[src/rtl/tnoc_config_pkg.sv]
// Shared configuration for the NoC output scheduler: global config record,
// scheduler FSM states and width helper functions.
package tnoc_config_pkg;

    typedef struct packed {
        int unsigned virtual_channels;
    } tnoc_config_t;

    localparam tnoc_config_t CONFIG = '{virtual_channels: 32'd2};

    typedef enum logic {
        IDLE = 1'b0,
        BUSY = 1'b1
    } tnoc_sched_state_e;

    // Width of a credit counter able to hold 0..depth inclusive.
    function automatic int credit_width(input int depth);
        return $clog2(depth + 1);
    endfunction

    // Width of an index into n items, never narrower than one bit.
    function automatic int index_width(input int n);
        return (n > 1) ? $clog2(n) : 1;
    endfunction

endpackage

[src/rtl/tnoc_round_robin_arbiter.sv]
// Combinational round-robin picker: scans requests starting at index 'start'
// and wrapping at WIDTH-1, returning the first hit as one-hot and as an index.
import tnoc_config_pkg::*;

module tnoc_round_robin_arbiter #(
    parameter int WIDTH = 5,
    localparam int IW = index_width(WIDTH)
) (
    input  logic [WIDTH-1:0] request,
    input  logic [IW-1:0]    start,
    output logic [WIDTH-1:0] grant,
    output logic [IW-1:0]    grant_index,
    output logic             found
);

    int pos;

    // Walk every offset from the start index and take the first requester.
    always_comb begin
        grant       = '0;
        grant_index = '0;
        found       = 1'b0;
        pos         = 0;
        for (int k = 0; k < WIDTH; k++) begin
            pos = int'(start) + k;
            if (pos >= WIDTH) begin
                pos = pos - WIDTH;
            end
            if (!found && request[pos]) begin
                found       = 1'b1;
                grant[pos]  = 1'b1;
                grant_index = IW'(pos);
            end
        end
    end

endmodule

[src/rtl/tnoc_output_credit_scheduler.sv]
// Output-port scheduler: round-robin switch allocation across input ports
// with wormhole locking until the tail flit, plus per-VC credit tracking.
//
// Handshake: a port holds i_request until it sees its o_grant bit. While
// granted, each cycle with i_flit_fire high moves one flit on o_grant_vc and
// consumes one credit; the lock releases on the cycle where i_flit_fire and
// i_flit_tail are both high. The switch must itself stall when the granted
// VC shows no credit on o_vc_available.
import tnoc_config_pkg::*;

module tnoc_output_credit_scheduler #(
    parameter int PORTS    = 5,
    parameter int CHANNELS = int'(CONFIG.virtual_channels),
    parameter int DEPTH    = 4,
    localparam int VCW = index_width(CHANNELS)
) (
    input  logic                   clk,
    input  logic                   rst_n,
    input  logic [PORTS-1:0]       i_request,
    input  logic [PORTS*VCW-1:0]   i_request_vc,
    input  logic                   i_flit_fire,
    input  logic                   i_flit_tail,
    input  logic [CHANNELS-1:0]    i_credit_return,
    output logic [PORTS-1:0]       o_grant,
    output logic [VCW-1:0]         o_grant_vc,
    output logic [CHANNELS-1:0]    o_vc_available,
    output logic                   o_credit_error,
    output tnoc_sched_state_e      o_state
);

    localparam int PW = index_width(PORTS);
    localparam int CW = credit_width(DEPTH);
    localparam logic [CW-1:0] DEPTH_C   = CW'(DEPTH);
    localparam logic [PW-1:0] LAST_PORT = PW'(PORTS - 1);

    tnoc_sched_state_e state_q, state_d;
    logic [PORTS-1:0]  grant_d;
    logic [VCW-1:0]    grant_vc_d;
    logic [PW-1:0]     winner_q, winner_d;
    logic [PW-1:0]     last_q, last_d;
    logic [PW-1:0]     start;
    logic [CW-1:0]     credit_q [CHANNELS];
    logic [CW-1:0]     credit_d [CHANNELS];
    logic [CHANNELS-1:0] dec_vc;
    logic              err_set;
    logic              error_q;
    logic [(1<<VCW)-1:0] avail_pad;
    logic [PORTS-1:0]  eligible;
    logic [PORTS-1:0]  arb_grant;
    logic [PW-1:0]     arb_index;
    logic              arb_found;

    // A VC is available whenever its registered credit count is nonzero.
    always_comb begin
        for (int v = 0; v < CHANNELS; v++) begin
            o_vc_available[v] = (credit_q[v] != '0);
        end
    end

    // A port is eligible when it requests and its chosen VC has credit;
    // the padded vector keeps out-of-range VC codes ineligible.
    always_comb begin
        avail_pad                 = '0;
        avail_pad[CHANNELS-1:0]   = o_vc_available;
        for (int p = 0; p < PORTS; p++) begin
            eligible[p] = i_request[p] && avail_pad[i_request_vc[p*VCW +: VCW]];
        end
    end

    // Search starts one past the last winner, wrapping at the top port.
    always_comb begin
        start = (last_q == LAST_PORT) ? '0 : last_q + PW'(1);
    end

    tnoc_round_robin_arbiter #(
        .WIDTH (PORTS)
    ) u_arbiter (
        .request     (eligible),
        .start       (start),
        .grant       (arb_grant),
        .grant_index (arb_index),
        .found       (arb_found)
    );

    // Next-state logic: grant from IDLE, hold the lock in BUSY until a tail fires.
    always_comb begin
        state_d    = state_q;
        grant_d    = o_grant;
        grant_vc_d = o_grant_vc;
        winner_d   = winner_q;
        last_d     = last_q;
        case (state_q)
            IDLE: begin
                if (arb_found) begin
                    state_d    = BUSY;
                    grant_d    = arb_grant;
                    grant_vc_d = i_request_vc[arb_index*VCW +: VCW];
                    winner_d   = arb_index;
                end else begin
                    grant_d = '0;
                end
            end
            BUSY: begin
                if (i_flit_fire && i_flit_tail) begin
                    state_d = IDLE;
                    grant_d = '0;
                    last_d  = winner_q;
                end
            end
            default: begin
                state_d = IDLE;
                grant_d = '0;
            end
        endcase
    end

    // Which VC loses a credit this cycle: only flits fired under a grant count.
    always_comb begin
        dec_vc = '0;
        for (int v = 0; v < CHANNELS; v++) begin
            dec_vc[v] = i_flit_fire && (state_q == BUSY) && (o_grant_vc == VCW'(v));
        end
    end

    // Credit update with saturation; any clipped update or idle fire is an error.
    always_comb begin
        err_set = i_flit_fire && (state_q == IDLE);
        for (int v = 0; v < CHANNELS; v++) begin
            credit_d[v] = credit_q[v];
            if (dec_vc[v] && !i_credit_return[v]) begin
                if (credit_q[v] == '0) begin
                    err_set = 1'b1;
                end else begin
                    credit_d[v] = credit_q[v] - CW'(1);
                end
            end else if (i_credit_return[v] && !dec_vc[v]) begin
                if (credit_q[v] == DEPTH_C) begin
                    err_set = 1'b1;
                end else begin
                    credit_d[v] = credit_q[v] + CW'(1);
                end
            end
        end
    end

    // State, grant, pointer, credit and sticky error registers.
    always_ff @(posedge clk) begin
        if (!rst_n) begin
            state_q    <= IDLE;
            o_grant    <= '0;
            o_grant_vc <= '0;
            winner_q   <= '0;
            last_q     <= LAST_PORT;
            error_q    <= 1'b0;
            for (int v = 0; v < CHANNELS; v++) begin
                credit_q[v] <= DEPTH_C;
            end
        end else begin
            state_q    <= state_d;
            o_grant    <= grant_d;
            o_grant_vc <= grant_vc_d;
            winner_q   <= winner_d;
            last_q     <= last_d;
            error_q    <= error_q | err_set;
            for (int v = 0; v < CHANNELS; v++) begin
                credit_q[v] <= credit_d[v];
            end
        end
    end

    assign o_credit_error = error_q;
    assign o_state        = state_q;

endmodule

[config.mk]
export PLATFORM = asap7
export DESIGN_NAME = tnoc_output_credit_scheduler
export DESIGN_NICKNAME = d
export VERILOG_FILES = /design/src/rtl/tnoc_config_pkg.sv /design/src/rtl/tnoc_round_robin_arbiter.sv /design/src/rtl/tnoc_output_credit_scheduler.sv
export SDC_FILE = /design/constraint.sdc
export NUM_CORES = 1
export LEC_CHECK = 0
export CORE_MARGIN = 3
export CORE_UTILIZATION = 38
export CORNER = TC
export CTS_CLUSTER_DIAMETER = 8
export DETAILED_ROUTE_END_ITERATION = 7
export DONT_BUFFER_PORTS = 1
export PLACE_DENSITY = 0.53
export SYNTH_ARGS = -nofsm -noshare
export SYNTH_HDL_FRONTEND = slang
export SYNTH_HIERARCHICAL = 1
export SYNTH_MINIMUM_KEEP_SIZE = 0
export SYNTH_SLANG_ARGS = --single-unit
[constraint.sdc]
# times in ps, capacitances in fF
create_clock -name clk -period 470 [get_ports clk]
set_input_delay 23.5 -clock clk [delete_from_list [all_inputs] [get_ports clk]]
set_output_delay 23.5 -clock clk [all_outputs]
set_load 2 [all_outputs]
[asap7_excerpts/config.mk]
# Excerpt of asap7/config.mk
# A value set with ?= is a default, which the design's own settings replace.
export DONT_USE_CELLS          = *x1p*_ASAP7* *xp*_ASAP7*
export DONT_USE_CELLS          += SDF* ICG*
export IO_PLACER_H             ?= M4
export IO_PLACER_V             ?= M5
export PLACE_DENSITY ?= 0.60
export MIN_ROUTING_LAYER       ?= M2
export MIN_CLK_ROUTING_LAYER   ?= M4
export MAX_ROUTING_LAYER       ?= M7
[asap7_excerpts/tech.lef]
# Excerpt of asap7/lef/asap7_tech_1x_201209.lef
LAYER M2
  TYPE ROUTING ;
  DIRECTION HORIZONTAL ;
  WIDTH 0.018 ;
  PITCH 0.045 0.036 ;
END M2
LAYER M3
  TYPE ROUTING ;
  DIRECTION VERTICAL ;
  PITCH 0.036 ;
  WIDTH 0.018 ;
END M3
LAYER M4
  TYPE ROUTING ;
  DIRECTION HORIZONTAL ;
  PITCH 0.048 ;
  WIDTH 0.024 ;
END M4
LAYER M5
  TYPE ROUTING ;
  DIRECTION VERTICAL ;
  PITCH 0.048 ;
  WIDTH 0.024 ;
END M5
LAYER M6
  TYPE ROUTING ;
  DIRECTION HORIZONTAL ;
  PITCH 0.064 ;
  WIDTH 0.032 ;
END M6
LAYER M7
  TYPE ROUTING ;
  DIRECTION VERTICAL ;
  PITCH 0.064 ;
  WIDTH 0.032 ;
  TYPE ROUTING ;
  DIRECTION VERTICAL ;
END M7
# Excerpt of asap7/lef/asap7sc7p5t_28_R_1x_220121a.lef
SITE asap7sc7p5t
  CLASS CORE ;
  SIZE 0.054 BY 0.270 ;
END asap7sc7p5t
[asap7_excerpts/setRC.tcl]
# Excerpt of asap7/setRC.tcl
# Resistance in kohm and capacitance in fF, per um of wire. Final timing uses extracted values instead.
set_layer_rc -layer M2 -resistance 4.62311E-02 -capacitance 1.84542E-01
set_layer_rc -layer M3 -resistance 3.63251E-02 -capacitance 1.53955E-01
set_layer_rc -layer M4 -resistance 2.03083E-02 -capacitance 1.89434E-01
set_layer_rc -layer M5 -resistance 1.93005E-02 -capacitance 1.71593E-01
set_layer_rc -layer M6 -resistance 1.18619E-02 -capacitance 1.76146E-01
set_layer_rc -layer M7 -resistance 1.25311E-02 -capacitance 1.47030E-01
set_wire_rc -signal -resistance 3.23151E-02 -capacitance 1.73323E-01
set_wire_rc -clock -resistance 5.13971E-02 -capacitance 1.44549E-01
[asap7_excerpts/cells.lib]
/* Excerpt of the cell library that the flow read, with its values unchanged. Cells: for some kinds
   of gate, the type with the most instances after synthesis of the first run. It also covers part
   of the worst setup path after layout of the first run. Delay tables are given for some arcs of
   that path, cut to the rows and columns near its slews and loads. Where several tables fit an
   arc's edges, the slowest sets its delay; tables that set no delay on this path are left out. All
   files have the units and conditions of the first. Everything else is left out. */
/* asap7/lib/NLDM/asap7sc7p5t_AO_RVT_TT_nldm_211120.lib.gz */
library (asap7sc7p5t_AO_RVT_TT_nldm_211120) {
  delay_model : table_lookup;
  capacitive_load_unit (1,ff);
  leakage_power_unit : "1pW";
  time_unit : "1ps";
  voltage_unit : "1V";
  input_threshold_pct_fall : 50;
  input_threshold_pct_rise : 50;
  nom_temperature : 25;
  nom_voltage : 0.7;
  output_threshold_pct_fall : 50;
  output_threshold_pct_rise : 50;
  slew_lower_threshold_pct_fall : 10;
  slew_lower_threshold_pct_rise : 10;
  slew_upper_threshold_pct_fall : 90;
  slew_upper_threshold_pct_rise : 90;
  operating_conditions (PVT_0P7V_25C) {
    process : 1;
    temperature : 25;
    voltage : 0.7;
  }
  lu_table_template (delay_template_7x7_x1) {
    variable_1 : input_net_transition;
    variable_2 : total_output_net_capacitance;
  }
  cell (AO21x1_ASAP7_75t_R) {
    area : 0.08748;
    pin (Y) {
      direction : output;
      function : "(A1 * A2) + (B)";
      timing () {
        related_pin : "B";
        timing_sense : positive_unate;
        timing_type : combinational;
        when : "(!A1 * A2)";
        cell_fall (delay_template_7x7_x1) {
          index_1 ("5, 10");
          index_2 ("1.44, 2.88");
          values ( \
            "23.8612, 29.1279", \
            "25.1099, 30.3734" \
          );
        }
      }
    }
    pin (A1) {
      direction : input;
      capacitance : 0.556025;
    }
    pin (A2) {
      direction : input;
      capacitance : 0.57002;
    }
    pin (B) {
      direction : input;
      capacitance : 0.570737;
    }
  }
}
/* asap7/lib/NLDM/asap7sc7p5t_INVBUF_RVT_TT_nldm_220122.lib.gz */
library (asap7sc7p5t_INVBUF_RVT_TT_nldm_211120) {
  cell (INVx1_ASAP7_75t_R) {
    area : 0.04374;
    leakage_power () {
      value : 51.1588;
    }
    pin (Y) {
      direction : output;
      function : "!A";
    }
    pin (A) {
      direction : input;
      capacitance : 0.619928;
    }
  }
}
/* asap7/lib/NLDM/asap7sc7p5t_OA_RVT_TT_nldm_211120.lib.gz */
library (asap7sc7p5t_OA_RVT_TT_nldm_211120) {
  lu_table_template (delay_template_7x7_x1) {
    variable_1 : input_net_transition;
    variable_2 : total_output_net_capacitance;
  }
  cell (OA222x2_ASAP7_75t_R) {
    area : 0.17496;
    pin (Y) {
      direction : output;
      function : "(A1 * B1 * C1) + (A1 * B1 * C2) + (A1 * B2 * C1) + (A1 * B2 * C2) + (A2 * B1 * C1) + (A2 * B1 * C2) + (A2 * B2 * C1) + (A2 * B2 * C2)";
      timing () {
        related_pin : "A2";
        timing_sense : positive_unate;
        timing_type : combinational;
        when : "(!A1 * !B1 * B2 * !C1 * C2)";
        cell_fall (delay_template_7x7_x1) {
          index_1 ("20, 40, 80");
          index_2 ("1.44, 2.88");
          values ( \
            "32.3619, 36.3649", \
            "37.2602, 41.2632", \
            "45.0027, 49.2422" \
          );
        }
      }
    }
    pin (A1) {
      direction : input;
      capacitance : 0.589071;
    }
    pin (A2) {
      direction : input;
      capacitance : 0.54543;
    }
    pin (B1) {
      direction : input;
      capacitance : 0.544597;
    }
    pin (B2) {
      direction : input;
      capacitance : 0.498912;
    }
    pin (C1) {
      direction : input;
      capacitance : 0.548482;
    }
    pin (C2) {
      direction : input;
      capacitance : 0.515187;
    }
  }
}
/* asap7/lib/NLDM/asap7sc7p5t_SEQ_RVT_TT_nldm_220123.lib */
library (asap7sc7p5t_SEQ_RVT_TT_nldm_220123) {
  lu_table_template (delay_template_7x7) {
    variable_1 : input_net_transition;
    variable_2 : total_output_net_capacitance;
  }
  cell (DFFHQNx1_ASAP7_75t_R) {
    area : 0.2916;
    leakage_power () {
      value : 229.737;
    }
    pin (QN) {
      direction : output;
      function : "IQN";
      timing () {
        related_pin : "CLK";
        timing_sense : non_unate;
        timing_type : rising_edge;
        cell_rise (delay_template_7x7) {
          index_1 ("20, 40");
          index_2 ("1.44, 2.88, 5.76");
          values ( \
            "56.7494, 64.6866, 77.9935", \
            "62.1524, 70.0953, 83.3979" \
          );
        }
      }
    }
    pin (CLK) {
      direction : input;
      capacitance : 0.474736;
    }
    pin (D) {
      direction : input;
      capacitance : 0.558822;
    }
    ff (IQN,IQNN) {
      clocked_on : "CLK";
      next_state : "!D";
    }
  }
}
/* asap7/lib/NLDM/asap7sc7p5t_SIMPLE_RVT_TT_nldm_211120.lib.gz */
library (asap7sc7p5t_SIMPLE_RVT_TT_nldm_211120) {
  lu_table_template (delay_template_7x7_x1) {
    variable_1 : input_net_transition;
    variable_2 : total_output_net_capacitance;
  }
  cell (AND2x2_ASAP7_75t_R) {
    area : 0.08748;
    leakage_power () {
      value : 149.786;
    }
    pin (Y) {
      direction : output;
      function : "(A * B)";
    }
    pin (A) {
      direction : input;
      capacitance : 0.483326;
    }
    pin (B) {
      direction : input;
      capacitance : 0.526322;
    }
  }
  cell (AND3x1_ASAP7_75t_R) {
    area : 0.08748;
    pin (Y) {
      direction : output;
      function : "(A * B * C)";
      timing () {
        related_pin : "C";
        timing_sense : positive_unate;
        timing_type : combinational;
        cell_rise (delay_template_7x7_x1) {
          index_1 ("10, 20, 40");
          index_2 ("0.72, 1.44");
          values ( \
            "24.2844, 28.0267", \
            "26.0358, 29.7683", \
            "28.9377, 32.7618" \
          );
        }
      }
    }
    pin (A) {
      direction : input;
      capacitance : 0.589755;
    }
    pin (B) {
      direction : input;
      capacitance : 0.553015;
    }
    pin (C) {
      direction : input;
      capacitance : 0.55229;
    }
  }
  cell (NAND2x1_ASAP7_75t_R) {
    area : 0.08748;
    leakage_power () {
      value : 91.2355;
    }
    pin (Y) {
      direction : output;
      function : "(!A) + (!B)";
    }
    pin (A) {
      direction : input;
      capacitance : 0.990183;
    }
    pin (B) {
      direction : input;
      capacitance : 0.990331;
    }
  }
  cell (NAND3x2_ASAP7_75t_R) {
    area : 0.2916;
    pin (Y) {
      direction : output;
      function : "(!A) + (!B) + (!C)";
      timing () {
        related_pin : "B";
        timing_sense : negative_unate;
        timing_type : combinational;
        cell_fall (delay_template_7x7_x1) {
          index_1 ("20, 40, 80");
          index_2 ("2.88, 5.76");
          values ( \
            "14.4109, 18.7727", \
            "17.5702, 22.6957", \
            "21.7281, 28.4051" \
          );
        }
      }
    }
    pin (A) {
      direction : input;
      capacitance : 2.64384;
    }
    pin (B) {
      direction : input;
      capacitance : 2.58437;
    }
    pin (C) {
      direction : input;
      capacitance : 2.38467;
    }
  }
  cell (OR3x2_ASAP7_75t_R) {
    area : 0.10206;
    pin (Y) {
      direction : output;
      function : "(A) + (B) + (C)";
      timing () {
        related_pin : "B";
        timing_sense : positive_unate;
        timing_type : combinational;
        cell_fall (delay_template_7x7_x1) {
          index_1 ("10, 20");
          index_2 ("2.88, 5.76");
          values ( \
            "39.5707, 46.188", \
            "41.9452, 48.5763" \
          );
        }
      }
    }
    pin (A) {
      direction : input;
      capacitance : 0.59146;
    }
    pin (B) {
      direction : input;
      capacitance : 0.551112;
    }
    pin (C) {
      direction : input;
      capacitance : 0.58047;
    }
  }
}
* The excerpt's cells in the synthesized netlist of the first run
Instances and area:
- INVx1 | count 30, total area 1.312 um^2
- NAND2x1 | count 24, total area 2.100 um^2
- AND2x2 | count 23, total area 2.012 um^2
- DFFHQNx1 | count 20, total area 5.832 um^2
- AO21x1 | count 17, total area 1.487 um^2
- AND3x1 | count 15, total area 1.312 um^2
- OA222x2 | count 1, total area 0.175 um^2
- OR3x2 | count 1, total area 0.102 um^2
- other types (36) | count 157, total area 19.566 um^2
- total | count 288, total area 33.898 um^2

* Cell delays on the worst setup path of the routed design of the first run
Loads are pin plus wire capacitance. Wire resistance can move a delay away from a plain table lookup.
Launch: path type register to register, launch clock arrival 48.1 ps
Arcs:
- DFFHQNx1 | timing arc CLK to QN, edge in and out rise to rise, input wire delay 0.0 ps, input slew 36.9 ps, fanout 2, load 3.37 fF, cell delay 71.4 ps, output arrival 119.5 ps
- NAND3x2 | timing arc B to Y, edge in and out rise to fall, input wire delay 0.3 ps, input slew 41.9 ps, fanout 4, load 3.95 fF, cell delay 19.3 ps, output arrival 139.1 ps
- OR2x2 | timing arc B to Y, edge in and out fall to fall, input wire delay 1.4 ps, input slew 26.3 ps, fanout 1, load 0.46 fF, cell delay 26.8 ps, output arrival 167.4 ps
- OA211x2 | timing arc C to Y, edge in and out fall to fall, input wire delay 0.0 ps, input slew 8.2 ps, fanout 3, load 2.93 fF, cell delay 42.1 ps, output arrival 209.5 ps
- AND2x2 | timing arc B to Y, edge in and out fall to fall, input wire delay 0.3 ps, input slew 20.8 ps, fanout 1, load 0.66 fF, cell delay 22.9 ps, output arrival 232.8 ps
- AO21x1 | timing arc B to Y, edge in and out fall to fall, input wire delay 0.0 ps, input slew 7.9 ps, fanout 4, load 2.52 fF, cell delay 28.5 ps, output arrival 261.3 ps
- OA222x2 | timing arc A2 to Y, edge in and out fall to fall, input wire delay 0.2 ps, input slew 22.2 ps, fanout 2, load 1.98 fF, cell delay 34.3 ps, output arrival 295.8 ps
- AO22x2 | timing arc B2 to Y, edge in and out fall to fall, input wire delay 0.3 ps, input slew 15.8 ps, fanout 5, load 5.59 fF, cell delay 37.2 ps, output arrival 333.2 ps
- AO31x2 | timing arc A1 to Y, edge in and out fall to fall, input wire delay 0.4 ps, input slew 26.1 ps, fanout 2, load 1.35 fF, cell delay 22.9 ps, output arrival 356.6 ps
- AO221x1 | timing arc C to Y, edge in and out fall to fall, input wire delay 0.1 ps, input slew 9.0 ps, fanout 1, load 1.38 fF, cell delay 33.5 ps, output arrival 390.2 ps
- OR3x2 | timing arc B to Y, edge in and out fall to fall, input wire delay 0.2 ps, input slew 16.8 ps, fanout 6, load 4.62 fF, cell delay 44.7 ps, output arrival 435.1 ps
- INVx1 | timing arc A to Y, edge in and out fall to rise, input wire delay 0.8 ps, input slew 27.2 ps, fanout 1, load 0.59 fF, cell delay 12.3 ps, output arrival 448.2 ps
- AND3x1 | timing arc C to Y, edge in and out rise to rise, input wire delay 0.0 ps, input slew 13.0 ps, fanout 1, load 0.54 fF, cell delay 23.9 ps, output arrival 472.1 ps
- OA211x2 | timing arc A2 to Y, edge in and out rise to rise, input wire delay 0.0 ps, input slew 11.0 ps, fanout 1, load 0.46 fF, cell delay 24.4 ps, output arrival 496.5 ps
- AO32x1 | timing arc B2 to Y, edge in and out rise to rise, input wire delay 0.0 ps, input slew 10.0 ps, fanout 1, load 0.59 fF, cell delay 23.1 ps, output arrival 519.7 ps
At the end point: arrival time 519.7 ps, data required time 510.0 ps, slack -9.8 ps

==> metrics.log, run 1 <==
INFO  metric cts.path.max_buffers = 2
INFO  metric root_buffer = BUFx2_ASAP7_75t_R
INFO  metric worst_hold_path_type = input port to flip-flop
INFO  metric grt_use_total = approximately 4.3%
INFO  metric post_detailed_route_drc_marker_count = 0
INFO  metric ys_seq_area_share = between 10% and 20%
INFO  metric worstSetupStartpoint = credit_q[0][1]
INFO  metric num-nets-final = between 300 and 400
INFO  metric detailed_place.area = approximately 40 sq um
INFO  metric failing_checks = negative setup slack
INFO  metric max_slew.worst_pin.slew = approximately 110 ps
INFO  metric run_status = complete, but fails checks
INFO  metric regToRegSetupSlack = -10 ps
INFO  metric endpoint_kind = flip-flop
INFO  metric critPathArrivalTime = between 500 and 600 ps
INFO  metric cts_inserted_buffers = 3
INFO  metric cts_tree = done
INFO  metric wire_length_of_the_first_global_routing_pass = 1.36 mm
INFO  metric first_global_vias = between 2000 and 3000
INFO  metric antenna_cells = 0
INFO  metric finalInstanceArea = about 42 sq um
INFO  metric syn_inst = between 200 and 300
INFO  metric via_count = around 2900
INFO  metric place.gp.congestion = ~0.56
INFO  metric final_cells = around 410
INFO  metric maxSlewViolCount = 0
INFO  metric grt_start_max_net_pins = 20
INFO  metric yosys.area.top_type_share = ~17%
INFO  metric postSynth.asyncResetShare = 0%
INFO  metric detail_route.wirelength.m2 = ~370 microns
INFO  metric wl_m4 = roughly 90 microns
INFO  metric i_o_pin_total = 26
INFO  metric filler_cell_count = between 400 and 500
INFO  metric timing.reg2reg.worst_path_depth = 14
INFO  metric synth.top_cells.by_count = INVx1_ASAP7_75t_R, NAND2x1_ASAP7_75t_R, AND2x2_ASAP7_75t_R, DFFHQNx1_ASAP7_75t_R, OA211x2_ASAP7_75t_R
INFO  metric drive_above_1_share = between 50% and 60%
INFO  metric timing.clock.skew = between 4 and 5 ps
INFO  metric port_buffers = 0
INFO  metric fp.coreArea = ~86 sq um
INFO  metric synth-seq-cells = 20
INFO  metric drt_wl_total = approximately 860 microns
INFO  metric synth_top_cell_by_area = DFFHQNx1_ASAP7_75t_R
INFO  metric r2r_start = credit_q[0][1]
INFO  metric ys_types = 44
INFO  metric worst_setup_path_category = flip-flop to flip-flop
INFO  metric m3WireLength = approximately 380 microns
INFO  metric setup_viol = 3
INFO  metric r2r_end = o_grant_vc
INFO  metric worst_setup_hold_path_clk_slew = around 37 ps
INFO  metric overflow = 0
INFO  metric hold_ws = 6.97 ps
INFO  metric die_h = 15.4 microns
INFO  metric ir_worst_vdd = around 2.1 mV
INFO  metric initialDrtViolationCount = 108
INFO  metric wl_per_cell = around 2.1 microns
INFO  metric total_power = between 0.2 and 0.3 mW
INFO  metric startpoint_type = flip-flop
INFO  metric final_hold_vio_count = 0
INFO  metric yosysWarnings = 33
INFO  metric normalized_max_slew_margin = 64.6%
INFO  metric critical_path.max_fanout = 6
INFO  metric drt_pass1_iterations = 4
INFO  metric pwr_density_cell = 6620 nW/um^2
INFO  metric total_number_of_clock_tree_sinks = 20
INFO  metric synthTopCellsByArea = DFFHQNx1_ASAP7_75t_R, NAND2x1_ASAP7_75t_R, OA211x2_ASAP7_75t_R
INFO  metric post_synth.cell_area_avg = 0.118 sq um
INFO  metric postLayoutCoreUtil = between 40% and 50%
INFO  metric synth_flop_cell = DFFHQNx1_ASAP7_75t_R
INFO  metric worst_ep_required_time = just over 500 ps
INFO  metric critPathCapture = o_grant_vc
INFO  metric dieArea = about 240 sq um
INFO  metric dieWidth = around 15 microns
INFO  metric final.setup.tns = -13.3 ps
INFO  metric library_cell_with_the_highest_instance_count_after_synthesis = INVx1_ASAP7_75t_R
INFO  metric rsz_0062_raised_after_global_routing = yes
INFO  metric routed_via_density = about 7
INFO  metric postRouteAntennaNets = 0
INFO  metric clk_latency_worst_skew_pair = 48 ps
INFO  metric cts_max_level = 1
INFO  metric finalCritPeriodShare = 102%
INFO  metric syn-cell-area = around 34 sq um
INFO  metric dp.final_hpwl = 693 microns
INFO  metric rows = 34
INFO  metric synth.net_count = between 300 and 400
INFO  metric power.leakage = 39.8 nW
INFO  metric place_inst = 394
INFO  metric final_critical_path_setup_slack = -9.76 ps
INFO  metric layout_overhead_on_the_synthesized_area = 24.3%
INFO  metric finalCriticalPeriod = ~480 ps
INFO  metric dp_slack = -30.4 ps
INFO  metric clock.fmax = between 2 and 2.5 GHz
INFO  metric initial_core_util = between 30 and 40%
INFO  metric drv.max_cap_violation_count = 0
==> power breakdown <==
| group | total, mW | switching [mW] | internal, mW |
|---|---|---|---|
| clock | 0.0237 | 0.0162 | 0.00752 |
| sequential | 0.0697 | 0.00722 | 0.0625 |
| combinational | 0.186 | 0.0909 | 0.0947 |
==> flip-flops by register name (all words and copies together) (netlist names) <==
name	cells
credit_q	6
last_q	3
o_credit_error	1
o_grant	5
o_grant_vc	1
o_state	1
winner_q	3
==> routing by layer <==
layer | GRT usage (%) | up-vias | part of all wire [%]
M7 | 0 | - | 0
M6 | 0 | 0 | 0
M3 | 7.82 | 148 | 44
M2 | 10.2 | 1548 | 42
M4 | 1.84 | 15 | 10
M1 | - | 1172 | -
M5 | 0.772 | 0 | 2.7
==> worst max-delay path, cell delays in order, from the launching register on <==
cell and delay, ps:
DFFHQNx1_ASAP7_75t_R 71, NAND3x2_ASAP7_75t_R 19, OR2x2_ASAP7_75t_R 27, OA211x2_ASAP7_75t_R 42, AND2x2_ASAP7_75t_R 23, AO21x1_ASAP7_75t_R 28, OA222x2_ASAP7_75t_R 34, AO22x2_ASAP7_75t_R 37
AO31x2_ASAP7_75t_R 23, AO221x1_ASAP7_75t_R 34, OR3x2_ASAP7_75t_R 45, INVx1_ASAP7_75t_R 12, AND3x1_ASAP7_75t_R 24, OA211x2_ASAP7_75t_R 24, AO32x1_ASAP7_75t_R 23
==> repair_timing <==
action / in CTS / in global routing
setup endpoints to repair: 5 / 5
hold endpoints to repair: 17 / 0
hold buffers: 8 / 0
setup buffers: 7 / 1
gates resized for setup: 11 / 3
pin swaps: 12 / 16
==> kinds of logic (layout without fill, tap and decap cells) <==
logic type	after synthesis	count (layout)	share of synthesized area [%]
AO/OA/AOI/OAI	97	97	37.7
buffers and inverters	54	112	11.1
AND/OR/NAND/NOR	110	110	30.7
flip-flops	20	20	17.2
XOR/XNOR	7	7	3.31
==> worst min path at each step <==
stage | start | endpoint | slack, ps | cells past startpoint
final | rst_n | o_grant_vc | 7 | 2
after global routing | rst_n | o_grant_vc | 4 | 2
after CTS | rst_n | o_grant_vc | 4 | 2
after detailed placement | rst_n | credit_q[0][3] | 30 | 1
after global placement | rst_n | credit_q[0][3] | 31 | 1
after floorplan | i_flit_fire | o_state | 48 | 2
==> area by class of cell <==
type                       instances  area [sq um]  share of cell area (%)
clock inverter                     1        0.0729                   0.173
clock buffer                       3         0.219                   0.519
multi-input combinational        214          25.5                    60.5
sequential                        20          5.83                    13.8
tap                               68          1.98                    4.71
timing repair buffer              73          6.82                    16.2
inverter                          35          1.71                    4.05
==> placed cells by master (no fill, tap or decap), types with 5 or more instances in the layout <==
master,count
BUFx3_ASAP7_75t_R,55
INVx1_ASAP7_75t_R,26
NAND2x1_ASAP7_75t_R,23
AND2x2_ASAP7_75t_R,23
DFFHQNx1_ASAP7_75t_R,20
OA211x2_ASAP7_75t_R,18
AO21x1_ASAP7_75t_R,15
AND3x1_ASAP7_75t_R,13
AO32x1_ASAP7_75t_R,13
NOR2x1_ASAP7_75t_R,12
BUFx2_ASAP7_75t_R,11
OR3x1_ASAP7_75t_R,10
BUFx6f_ASAP7_75t_R,9
OA21x2_ASAP7_75t_R,8
INVx2_ASAP7_75t_R,7
AND4x1_ASAP7_75t_R,6
AO221x1_ASAP7_75t_R,6
AO22x1_ASAP7_75t_R,5
AO211x2_ASAP7_75t_R,5
AO31x2_ASAP7_75t_R,5
(Power assumes the default switching activity.)
==> inputs of run 2 (changes only) <==
--- a/config.mk
+++ b/config.mk
@@ -5,6 +5,7 @@
 export SDC_FILE = /design/constraint.sdc
 export NUM_CORES = 1
 export LEC_CHECK = 0
+export ABC_AREA = 1
 export CORE_MARGIN = 3
 export CORE_UTILIZATION = 38
 export CORNER = TC
==> run 2 against run 1 <==
  * The flow now finishes without violations
  * Critical endpoint unchanged
  * Wire length decreased by 8.8%
  * Largest power group unchanged
  * Design area increased by 3.1%
  * Clock power increased by 6%
  * Flip-flop and latch count unchanged
  * Critical path depth increased by 4
  * Worst setup slack improved by 20 ps
==> metrics.log, run 2 <==
INFO  metric grt_use_total = 3.83% (-0.44 points)
INFO  metric timing.clock.skew = 4.99 ps (+0.283 ps)
INFO  metric drt_pass1_iterations = 2 (-2)
INFO  metric finalCriticalPeriod = 459 ps (-20.5 ps)
INFO  metric die_h = 15.9 microns (+3.2%)
INFO  metric endpoint_kind = flip-flop
INFO  metric yosys.area.top_type_share = 15.6% (-1.7 points)
INFO  metric grt_start_max_net_pins = 14 (-30%)
INFO  metric finalCritPeriodShare = 97.7% (-4.4 points)
INFO  metric synth_flop_cell = DFFHQNx1_ASAP7_75t_R
INFO  metric cts_inserted_buffers = 3 (unchanged)
INFO  metric dp_slack = -0.156 ps (+30.2 ps)
INFO  metric fp.coreArea = 93.4 sq um (+8.3%)
INFO  metric initial_core_util = 40.2% (+0.86 points)
INFO  metric cts.path.max_buffers = 2 (unchanged)
INFO  metric critical_path_cell_count = 18 (+4)
INFO  metric final_hold_vio_count = 0 (unchanged)
INFO  metric via_count = 2649 (-8.1%)
INFO  metric postSynth.asyncResetShare = 0% (unchanged)
INFO  metric syn-cell-area = 37.5 sq um (+11%)
INFO  metric detailed_place.area = 41.8 sq um (+4.7%)
INFO  metric wire_length_of_the_first_global_routing_pass = 1.27 mm (-6.6%)
INFO  metric worst_ep_required_time = 507 ps (-3 ps)
INFO  metric cpPeakStageDelay = 67 ps (-5 ps)
INFO  metric largest_registers = credit_q: 6 flops, o_grant: 5 flops
INFO  metric layout_overhead_on_the_synthesized_area = 15.9%
INFO  metric num-nets-final = 378 (+4.1%)
INFO  metric critical_path.max_fanout = 5 (-1)
INFO  metric maxSlewViolCount = 0 (unchanged)
INFO  metric synth_top_cell_by_area = DFFHQNx1_ASAP7_75t_R
INFO  metric synthTopCellsByArea = DFFHQNx1_ASAP7_75t_R, NAND2x1_ASAP7_75t_R, AOI21x1_ASAP7_75t_R
INFO  metric antenna_cells = 0 (unchanged)
INFO  metric rows = 35 (+2.9%)
INFO  metric m3WireLength = 331 microns (-14%)
INFO  metric routed_via_density = 6.15 (-12%)
INFO  metric synth.net_count = 332 (+9.2%)
INFO  metric cts_max_level = 1 (unchanged)
INFO  metric wl_m4 = 86 microns (-4.4%)
INFO  metric startpoint_type = flip-flop
INFO  metric clk_latency_worst_skew_pair = 50 ps (+2 ps)
INFO  metric ys_seq_area_share = 15.6% (-1.7 points)
INFO  metric total_number_of_clock_tree_sinks = 20 (unchanged)
INFO  metric number_of_flip_flops_in_the_largest_register = 6 (unchanged)
INFO  metric worst_setup_path_category = flip-flop to flip-flop
INFO  metric path_buf_inv = 3 (+2)
INFO  metric detail_route.wirelength.m2 = 353 microns (-3.3%)
INFO  metric initialDrtViolationCount = 41 (-62%)
INFO  metric normalized_max_slew_margin = 55.7% (-9.0 points)
INFO  metric worstHoldPathCells = 2 (unchanged)
INFO  metric synth-seq-cells = 20 (unchanged)
INFO  metric timing.critical_path.cells = XOR2x2 -> AO21x2 -> XNOR2x2 -> OAI21x1 -> AOI21x1 -> OAI21x1 -> NAND3x1 -> BUFx6f -> INVx4 -> NAND2x1 -> OAI21x1 -> NOR2x2 -> NAND2x2 -> BUFx3 -> OAI21x1 -> AO21x1 -> AO21x1 -> AOI21x1
INFO  metric clock.fmax = 2.18 GHz (+4.5%)
INFO  metric overflow = 0 (unchanged)
INFO  metric first_global_vias = 2486 (-7.6%)
INFO  metric port_buffers = 0 (unchanged)
INFO  metric max_slew.worst_pin.slew = 142 ps (+28.7 ps)
INFO  metric drv.max_cap_violation_count = 0 (unchanged)
INFO  metric worst_hold_path_type = input port to flip-flop
INFO  metric cp_slowest_cell = DFFHQNx1_ASAP7_75t_R
INFO  metric drt_wl_total = 788 microns (-8.8%)
INFO  metric post_detailed_route_drc_marker_count = 0 (unchanged)
INFO  metric cpMostUsedCell = OAI21x1_ASAP7_75t_R
INFO  metric dieWidth = 15.9 microns (+3.2%)
INFO  metric place.gp.congestion = 0.531 (-5.1%)
INFO  metric ys_types = 36 (-18%)
INFO  metric critPathArrivalTime = 496 ps (-23 ps)
INFO  metric postRouteAntennaNets = 0 (unchanged)
INFO  metric ir_worst_vdd = 2.25 mV (+7.6%)
INFO  metric synth.top_cells.by_count = INVx1_ASAP7_75t_R, NAND2x1_ASAP7_75t_R, AOI21x1_ASAP7_75t_R, DFFHQNx1_ASAP7_75t_R, NOR2x1_ASAP7_75t_R
INFO  metric final_cell_mix = INVx1_ASAP7_75t_R, BUFx3_ASAP7_75t_R, NAND2x1_ASAP7_75t_R
INFO  metric power.leakage = 38.9 nW (-2.1%)
INFO  metric worst_setup_hold_path_clk_slew = 40 ps (+3 ps)
INFO  metric library_cell_with_the_highest_instance_count_after_synthesis = INVx1_ASAP7_75t_R
INFO  metric syn_inst = 316 (+9.7%)
INFO  metric pwr_density_cell = 8760 nW/um^2 (+32%)
INFO  metric dieArea = 254 sq um (+6.4%)
INFO  metric post_synth.cell_area_avg = 0.119 sq um (+0.82%)
INFO  metric final_common_cell = INVx1_ASAP7_75t_R
INFO  metric finalInstanceArea = 43.4 sq um (+3.1%)
INFO  metric wl_per_cell = 1.83 microns (-12%)
INFO  metric yosysWarnings = 33 (unchanged)
INFO  metric cts_tree = done
INFO  metric timing.reg2reg.worst_path_depth = 18 (+4)
INFO  metric rsz_0062_raised_after_global_routing = yes
INFO  metric final_critical_path_setup_slack = 10.7 ps (+20.5 ps)
INFO  metric root_buffer = BUFx2_ASAP7_75t_R
INFO  metric setup_viol = 0 (-3)
INFO  metric i_o_pin_total = 26 (unchanged)
INFO  metric crit_family = compound AO/OA/AOI/OAI gates
INFO  metric run_status = completed
INFO  metric dp.final_hpwl = 691 microns (-0.32%)
INFO  metric largest-register = credit_q
INFO  metric drive_above_1_share = 41.6% (-10 points)
[run 2: changes by cell type in the layout (fill, tap and decap cells not counted), moves of 10 or more]
| cell | previous run | this run |
|---|---|---|
| NAND2x1_ASAP7_75t_R | 23 | 36 |
| OAI21x1_ASAP7_75t_R | 4 | 16 |
| OA211x2_ASAP7_75t_R | 18 | 4 |
| NAND2x2_ASAP7_75t_R | 2 | 19 |
| NOR2x2_ASAP7_75t_R | 0 | 12 |
| AOI21x1_ASAP7_75t_R | 4 | 24 |
| INVx1_ASAP7_75t_R | 26 | 42 |
| NAND3x1_ASAP7_75t_R | 0 | 17 |
| BUFx3_ASAP7_75t_R | 55 | 41 |
| AND2x2_ASAP7_75t_R | 23 | 13 |
[run 2: worst paths after layout]
kind | startpoint | endpoint | slack, ps
hold / removal | i_flit_tail | last_q[2] | 1
setup reg to reg | last_q[0] | o_grant_vc | 11
setup / recovery | last_q[0] | o_grant_vc | 11
hold reg to reg | winner_q[0] | winner_q[0] | 54
[run 2: area by class of cell]
cell class / count / area [sq um]
Clock buffer: 3 / 0.219
Clock inverter: 1 / 0.0729
Fill cell: 485 / 49.9
Inverter: 53 / 2.70
Multi-Input combinational cell: 231 / 27.7
Sequential cell: 20 / 5.83
Tap cell: 70 / 2.04
Timing Repair Buffer: 53 / 4.87
[run 2: cells by family (layout without fill, tap and decap cells)]
| logic type | after synthesis | in the layout | share of synthesized area, % |
|---|---|---|---|
| AOI/OAI and AO/OA | 88 | 88 | 25.8 |
| DFF | 20 | 20 | 15.6 |
| xor gates and xnor gates | 7 | 7 | 3.07 |
| and+or+nand+nor | 136 | 136 | 44.1 |
| buffers and inverters | 65 | 110 | 11.5 |
[run 2: worst reg2reg max path: stages (launching register included)]
cell and delay [ps]:
DFFHQNx1_ASAP7_75t_R 67, XOR2x2_ASAP7_75t_R 42, AO21x2_ASAP7_75t_R 32, XNOR2x2_ASAP7_75t_R 51, OAI21x1_ASAP7_75t_R 19, AOI21x1_ASAP7_75t_R 15, OAI21x1_ASAP7_75t_R 22, NAND3x1_ASAP7_75t_R 15
BUFx6f_ASAP7_75t_R 24, INVx4_ASAP7_75t_R 12, NAND2x1_ASAP7_75t_R 12, OAI21x1_ASAP7_75t_R 18, NOR2x2_ASAP7_75t_R 16, NAND2x2_ASAP7_75t_R 15, BUFx3_ASAP7_75t_R 20, OAI21x1_ASAP7_75t_R 10
AO21x1_ASAP7_75t_R 22, AO21x1_ASAP7_75t_R 22, AOI21x1_ASAP7_75t_R 12
[run 2: metrics by stage]
| step | total power [mW] | setup TNS, ps | utilization (%) | cells | hold slack (ps) |
|---|---|---|---|---|---|
| after global placement | 0.348 | 0 | 44.8 | 415 | 26.6 |
| after global routing | 0.397 | -3.85 | 46.5 | 431 | 1.53 |
| after floorplan | 0.301 | -23.9 | - | 316 | 34.4 |
| after CTS | 0.374 | 0 | 45.6 | 425 | 1.31 |
| final | 0.380 | 0 | 46.5 | 431 | 1.02 |
| after detailed placement | 0.349 | -0.156 | 44.8 | 415 | 25.6 |
[run 2: repair_timing]
| action | in CTS | in global routing |
|---|---|---|
| resized for setup | 1 | 9 |
| hold buffers | 6 | 0 |
| setup buffers | 0 | 6 |
| pin swaps | 0 | 13 |
| endpoints found under the setup margin | 1 | 1 |
| endpoints found under the hold margin | 16 | 0 |
[run 2: power breakdown]
part           switching [mW]  total [mW]  internal, mW
sequential             0.0133      0.0808        0.0675
combinational           0.154       0.274         0.121
clock                  0.0177      0.0252       0.00754
total                   0.185       0.380         0.196
[run 2: metal layers]
| metal | share of wire (%) | track usage (%) | up-vias |
|---|---|---|---|
| M1 | - | - | 1106 |
| M2 | 45 | 9.49 | 1428 |
| M3 | 42 | 6.58 | 100 |
| M4 | 11 | 2.08 | 15 |
| M5 | 2.0 | 0.477 | 0 |
| M6 | 0 | 0 | 0 |
| M7 | 0 | 0 | - |
==> inputs of run 3 (changes only) <==
--- a/config.mk
+++ b/config.mk
@@ -7,12 +7,12 @@
 export LEC_CHECK = 0
 export ABC_AREA = 1
 export CORE_MARGIN = 3
-export CORE_UTILIZATION = 38
+export CORE_UTILIZATION = 40
 export CORNER = TC
 export CTS_CLUSTER_DIAMETER = 8
 export DETAILED_ROUTE_END_ITERATION = 7
 export DONT_BUFFER_PORTS = 1
-export PLACE_DENSITY = 0.53
+export PLACE_DENSITY = 0.55
 export SYNTH_ARGS = -nofsm -noshare
 export SYNTH_HDL_FRONTEND = slang
 export SYNTH_HIERARCHICAL = 1
==> constraint.sdc (replaced) <==
# times in ps, capacitances in fF
create_clock -name clk -period 470 [get_ports clk]
set_input_delay 70.5 -clock clk [delete_from_list [all_inputs] [get_ports clk]]
set_output_delay 70.5 -clock clk [all_outputs]
set_load 2 [all_outputs]
==> run 3 against run 2 <==
  * Non-clock buffer count fell by 4
  * Worst setup slack improved by 0.44 ps
  * Design area fell by 0.60%
  * Final cell count fell by 1.4%
  * Count of clock-buffer cells in the layout did not move
  * Via count fell by 1.7%
  * Die area fell by 3.1%
  * First-iteration DRC count fell by 46%
  * Clock skew fell by 0.96 ps
  * Critical path depth rose by 3
  * Wire length fell by 4.7%
==> metrics.log, run 3 (same netlist as run 2, synthesis figures left out) <==
INFO  metric clk_latency_worst_skew_pair = 48 ps (-3 ps)
INFO  metric pwr_density_cell = 8720 nW/um^2 (-0.36%)
INFO  metric post_detailed_route_drc_marker_count = 0 (unchanged)
INFO  metric grt_use_total = 3.70% (-0.13 points)
INFO  metric regToRegSetupSlack = 11 ps (about the same)
INFO  metric dieWidth = 15.7 microns (-1.6%)
INFO  metric worst_hold_path_type = input port to flip-flop
INFO  metric run_status = completed
INFO  metric worst_ep_required_time = 506 ps (about the same)
INFO  metric drive_above_1_share = 41.2% (-0.37 points)
INFO  metric max_slew.worst_pin.slew = 139 ps (-3.30 ps)
INFO  metric cts_inserted_buffers = 3 (unchanged)
INFO  metric root_buffer = BUFx2_ASAP7_75t_R
INFO  metric finalCritPeriodShare = 97.6% (about the same)
INFO  metric cts_max_level = 1 (unchanged)
INFO  metric largest-register = credit_q
INFO  metric worst_setup_path_category = flip-flop to flip-flop
INFO  metric final_hold_vio_count = 0 (unchanged)
INFO  metric final_common_cell = BUFx3_ASAP7_75t_R
INFO  metric critPathArrivalTime = 495 ps (-2 ps)
INFO  metric setup_viol = 0 (unchanged)
INFO  metric grt_start_max_net_pins = 14 (unchanged)
INFO  metric wire_length_of_the_first_global_routing_pass = 1.22 mm (-3.9%)
INFO  metric dieArea = 246 sq um (-3.1%)
INFO  metric r2r_end = o_grant_vc
INFO  metric overflow = 0 (unchanged)
INFO  metric drv.max_cap_violation_count = 0 (unchanged)
INFO  metric place.gp.congestion = 0.561 (+5.7%)
INFO  metric first_global_vias = 2441 (-1.8%)
INFO  metric drt_pass1_iterations = 3 (+1)
INFO  metric critical_path.max_fanout = 5 (unchanged)
INFO  metric initial_core_util = 42.5% (+2.3 points)
INFO  metric number_of_flip_flops_in_the_largest_register = 6 (unchanged)
INFO  metric worst_setup_hold_path_clk_slew = 37 ps (-3 ps)
INFO  metric port_buffers = 0 (unchanged)
INFO  metric ir_worst_vdd = 1.87 mV (-17%)
INFO  metric dp.final_hpwl = 666 microns (-3.6%)
INFO  metric postRouteAntennaNets = 0 (unchanged)
INFO  metric hold_ws = 15.1 ps (+14.1 ps)
INFO  metric final.setup.tns = 0 ps (unchanged)
INFO  metric total_number_of_clock_tree_sinks = 20 (unchanged)
INFO  metric power.leakage = 39.1 nW (+0.33%)
INFO  metric endpoint_kind = flip-flop
INFO  metric r2r_start = last_q[1]
INFO  metric routed_via_density = 6.13 (-0.27%)
INFO  metric initialDrtViolationCount = 22 (-46%)
INFO  metric largest_registers = credit_q: 6 flops, o_grant: 5 flops
INFO  metric i_o_pin_total = 26 (unchanged)
INFO  metric cts_tree = done
INFO  metric drt_wl_total = 751 microns (-4.7%)
INFO  metric layout_overhead_on_the_synthesized_area = 15.2%
INFO  metric cts.path.max_buffers = 2 (unchanged)
INFO  metric via_count = 2605 (-1.7%)
INFO  metric die_h = 15.7 microns (-1.6%)
INFO  metric num-nets-final = 374 (-1.1%)
INFO  metric destination_of_the_worst_hold_path = credit_q[0][5]
INFO  metric timing.reg2reg.worst_path_depth = 21 (+3)
INFO  metric timing.clock.skew = 4.04 ps (-0.957 ps)
INFO  metric normalized_max_slew_margin = 56.7% (+1.0 points)
INFO  metric final_cell_mix = BUFx3_ASAP7_75t_R, INVx1_ASAP7_75t_R, NAND2x1_ASAP7_75t_R
INFO  metric rows = 34 (-2.9%)
INFO  metric worst_hold_startpoint = rst_n
INFO  metric fp.coreArea = 88.2 sq um (-5.5%)
INFO  metric rsz_0062_raised_after_global_routing = yes
INFO  metric wl_per_cell = 1.77 microns (-3.3%)
INFO  metric finalCriticalPeriod = 459 ps (-0.437 ps)
INFO  metric antenna_cells = 0 (unchanged)
INFO  metric clock.fmax = 2.18 GHz (about the same)
INFO  metric maxSlewViolCount = 0 (unchanged)
INFO  metric worstHoldPathCells = 1 (-1)
INFO  metric startpoint_type = flip-flop
## run 3: cell types whose count changed in the layout (fill, tap and decap cells not counted)
cell                  delta
BUFx4f_ASAP7_75t_R       -1
NAND2x1_ASAP7_75t_R      +1
INVx1_ASAP7_75t_R        -1
DFFHQNx1_ASAP7_75t_R     -1
BUFx2_ASAP7_75t_R        -6
BUFx3_ASAP7_75t_R        +1
INVx2_ASAP7_75t_R        +1
NAND2x2_ASAP7_75t_R      -1
BUFx6f_ASAP7_75t_R       +2
DFFHQNx2_ASAP7_75t_R     +1
## run 3: area by class of cell
| type | count | area (sq um) |
|---|---|---|
| multi-input combinational | 231 | 27.7 |
| clock inverter | 1 | 0.0729 |
| inverter | 53 | 2.71 |
| timing repair buffer | 49 | 4.69 |
| fill | 485 | 45.1 |
| clock buffer | 3 | 0.219 |
| sequential | 20 | 5.85 |
| tap | 68 | 1.98 |
## run 3: power breakdown
group          switching (mW)  internal (mW)
sequential             0.0138         0.0676
combinational           0.152          0.119
clock                  0.0167        0.00753
total                   0.182          0.195
## run 3: metrics by stage
step | worst slack [ps] | cell area [sq um] | total power, mW | util [%] | instances
6_report | 11.1 | 43.2 | 0.377 | 48.9 | 425
5_1_grt | -7.45 | 43.2 | 0.394 | 48.9 | 425
4_1_cts | 6.31 | 42.7 | 0.377 | 48.4 | 423
3_5_place_dp | -3.00 | 42.4 | 0.354 | 48.1 | 419
3_3_place_gp | 0.867 | 42.4 | 0.353 | 48.1 | 419
2_1_floorplan | -23.9 | 37.7 | 0.301 | - | 316
## run 3: worst max path at each step
| stage | startpoint | endpoint | slack, ps | depth (start not counted) |
|---|---|---|---|---|
| 3_3_place_gp | last_q[1] | o_grant_vc | 0.9 | 20 |
| 5_1_grt | last_q[1] | o_grant_vc | -7 | 21 |
| 6_report | last_q[1] | o_grant_vc | 11 | 21 |
| 3_5_place_dp | last_q[1] | o_grant_vc | -3 | 20 |
| 2_1_floorplan | last_q[0] | o_grant_vc | -24 | 18 |
| 4_1_cts | last_q[1] | o_grant_vc | 6 | 17 |
## run 3: repair_timing
action | 4_1_cts | 5_1_grt
hold buffers | 0 | 0
resized for setup | 1 | 9
setup endpoints to repair | 1 | 1
setup buffers | 0 | 2
pin swaps | 0 | 2
gates cloned | 0 | 0
## run 3: routing by layer
| metal | part of all wire [%] | global-route usage (%) | vias to the layer above | routed length (microns) |
|---|---|---|---|---|
| M7 | 0 | 0 | - | 0 |
| M6 | 0 | 0 | 0 | 0 |
| M5 | 2.5 | 0.549 | 0 | 19 |
| M2 | 43 | 8.72 | 1413 | 324 |
| M3 | 43 | 6.59 | 80 | 325 |
| M1 | - | - | 1098 | - |
| M4 | 11 | 2.11 | 14 | 81 |
## run 3: worst max-delay path, stage by stage (launching register included)
cell and delay (ps):
DFFHQNx1_ASAP7_75t_R 64, INVx1_ASAP7_75t_R 20, AND3x1_ASAP7_75t_R 27, AO21x2_ASAP7_75t_R 27, BUFx3_ASAP7_75t_R 28, AND2x2_ASAP7_75t_R 22
AOI21x1_ASAP7_75t_R 14, INVx2_ASAP7_75t_R 14, OAI21x1_ASAP7_75t_R 13, AOI21x1_ASAP7_75t_R 18, NAND3x1_ASAP7_75t_R 16, BUFx3_ASAP7_75t_R 24
INVx4_ASAP7_75t_R 9, NAND2x1_ASAP7_75t_R 12, OAI21x1_ASAP7_75t_R 20, NOR2x2_ASAP7_75t_R 17, NAND2x2_ASAP7_75t_R 15, BUFx3_ASAP7_75t_R 20
OAI21x1_ASAP7_75t_R 9, AO21x1_ASAP7_75t_R 22, AO21x1_ASAP7_75t_R 22, AOI21x1_ASAP7_75t_R 12
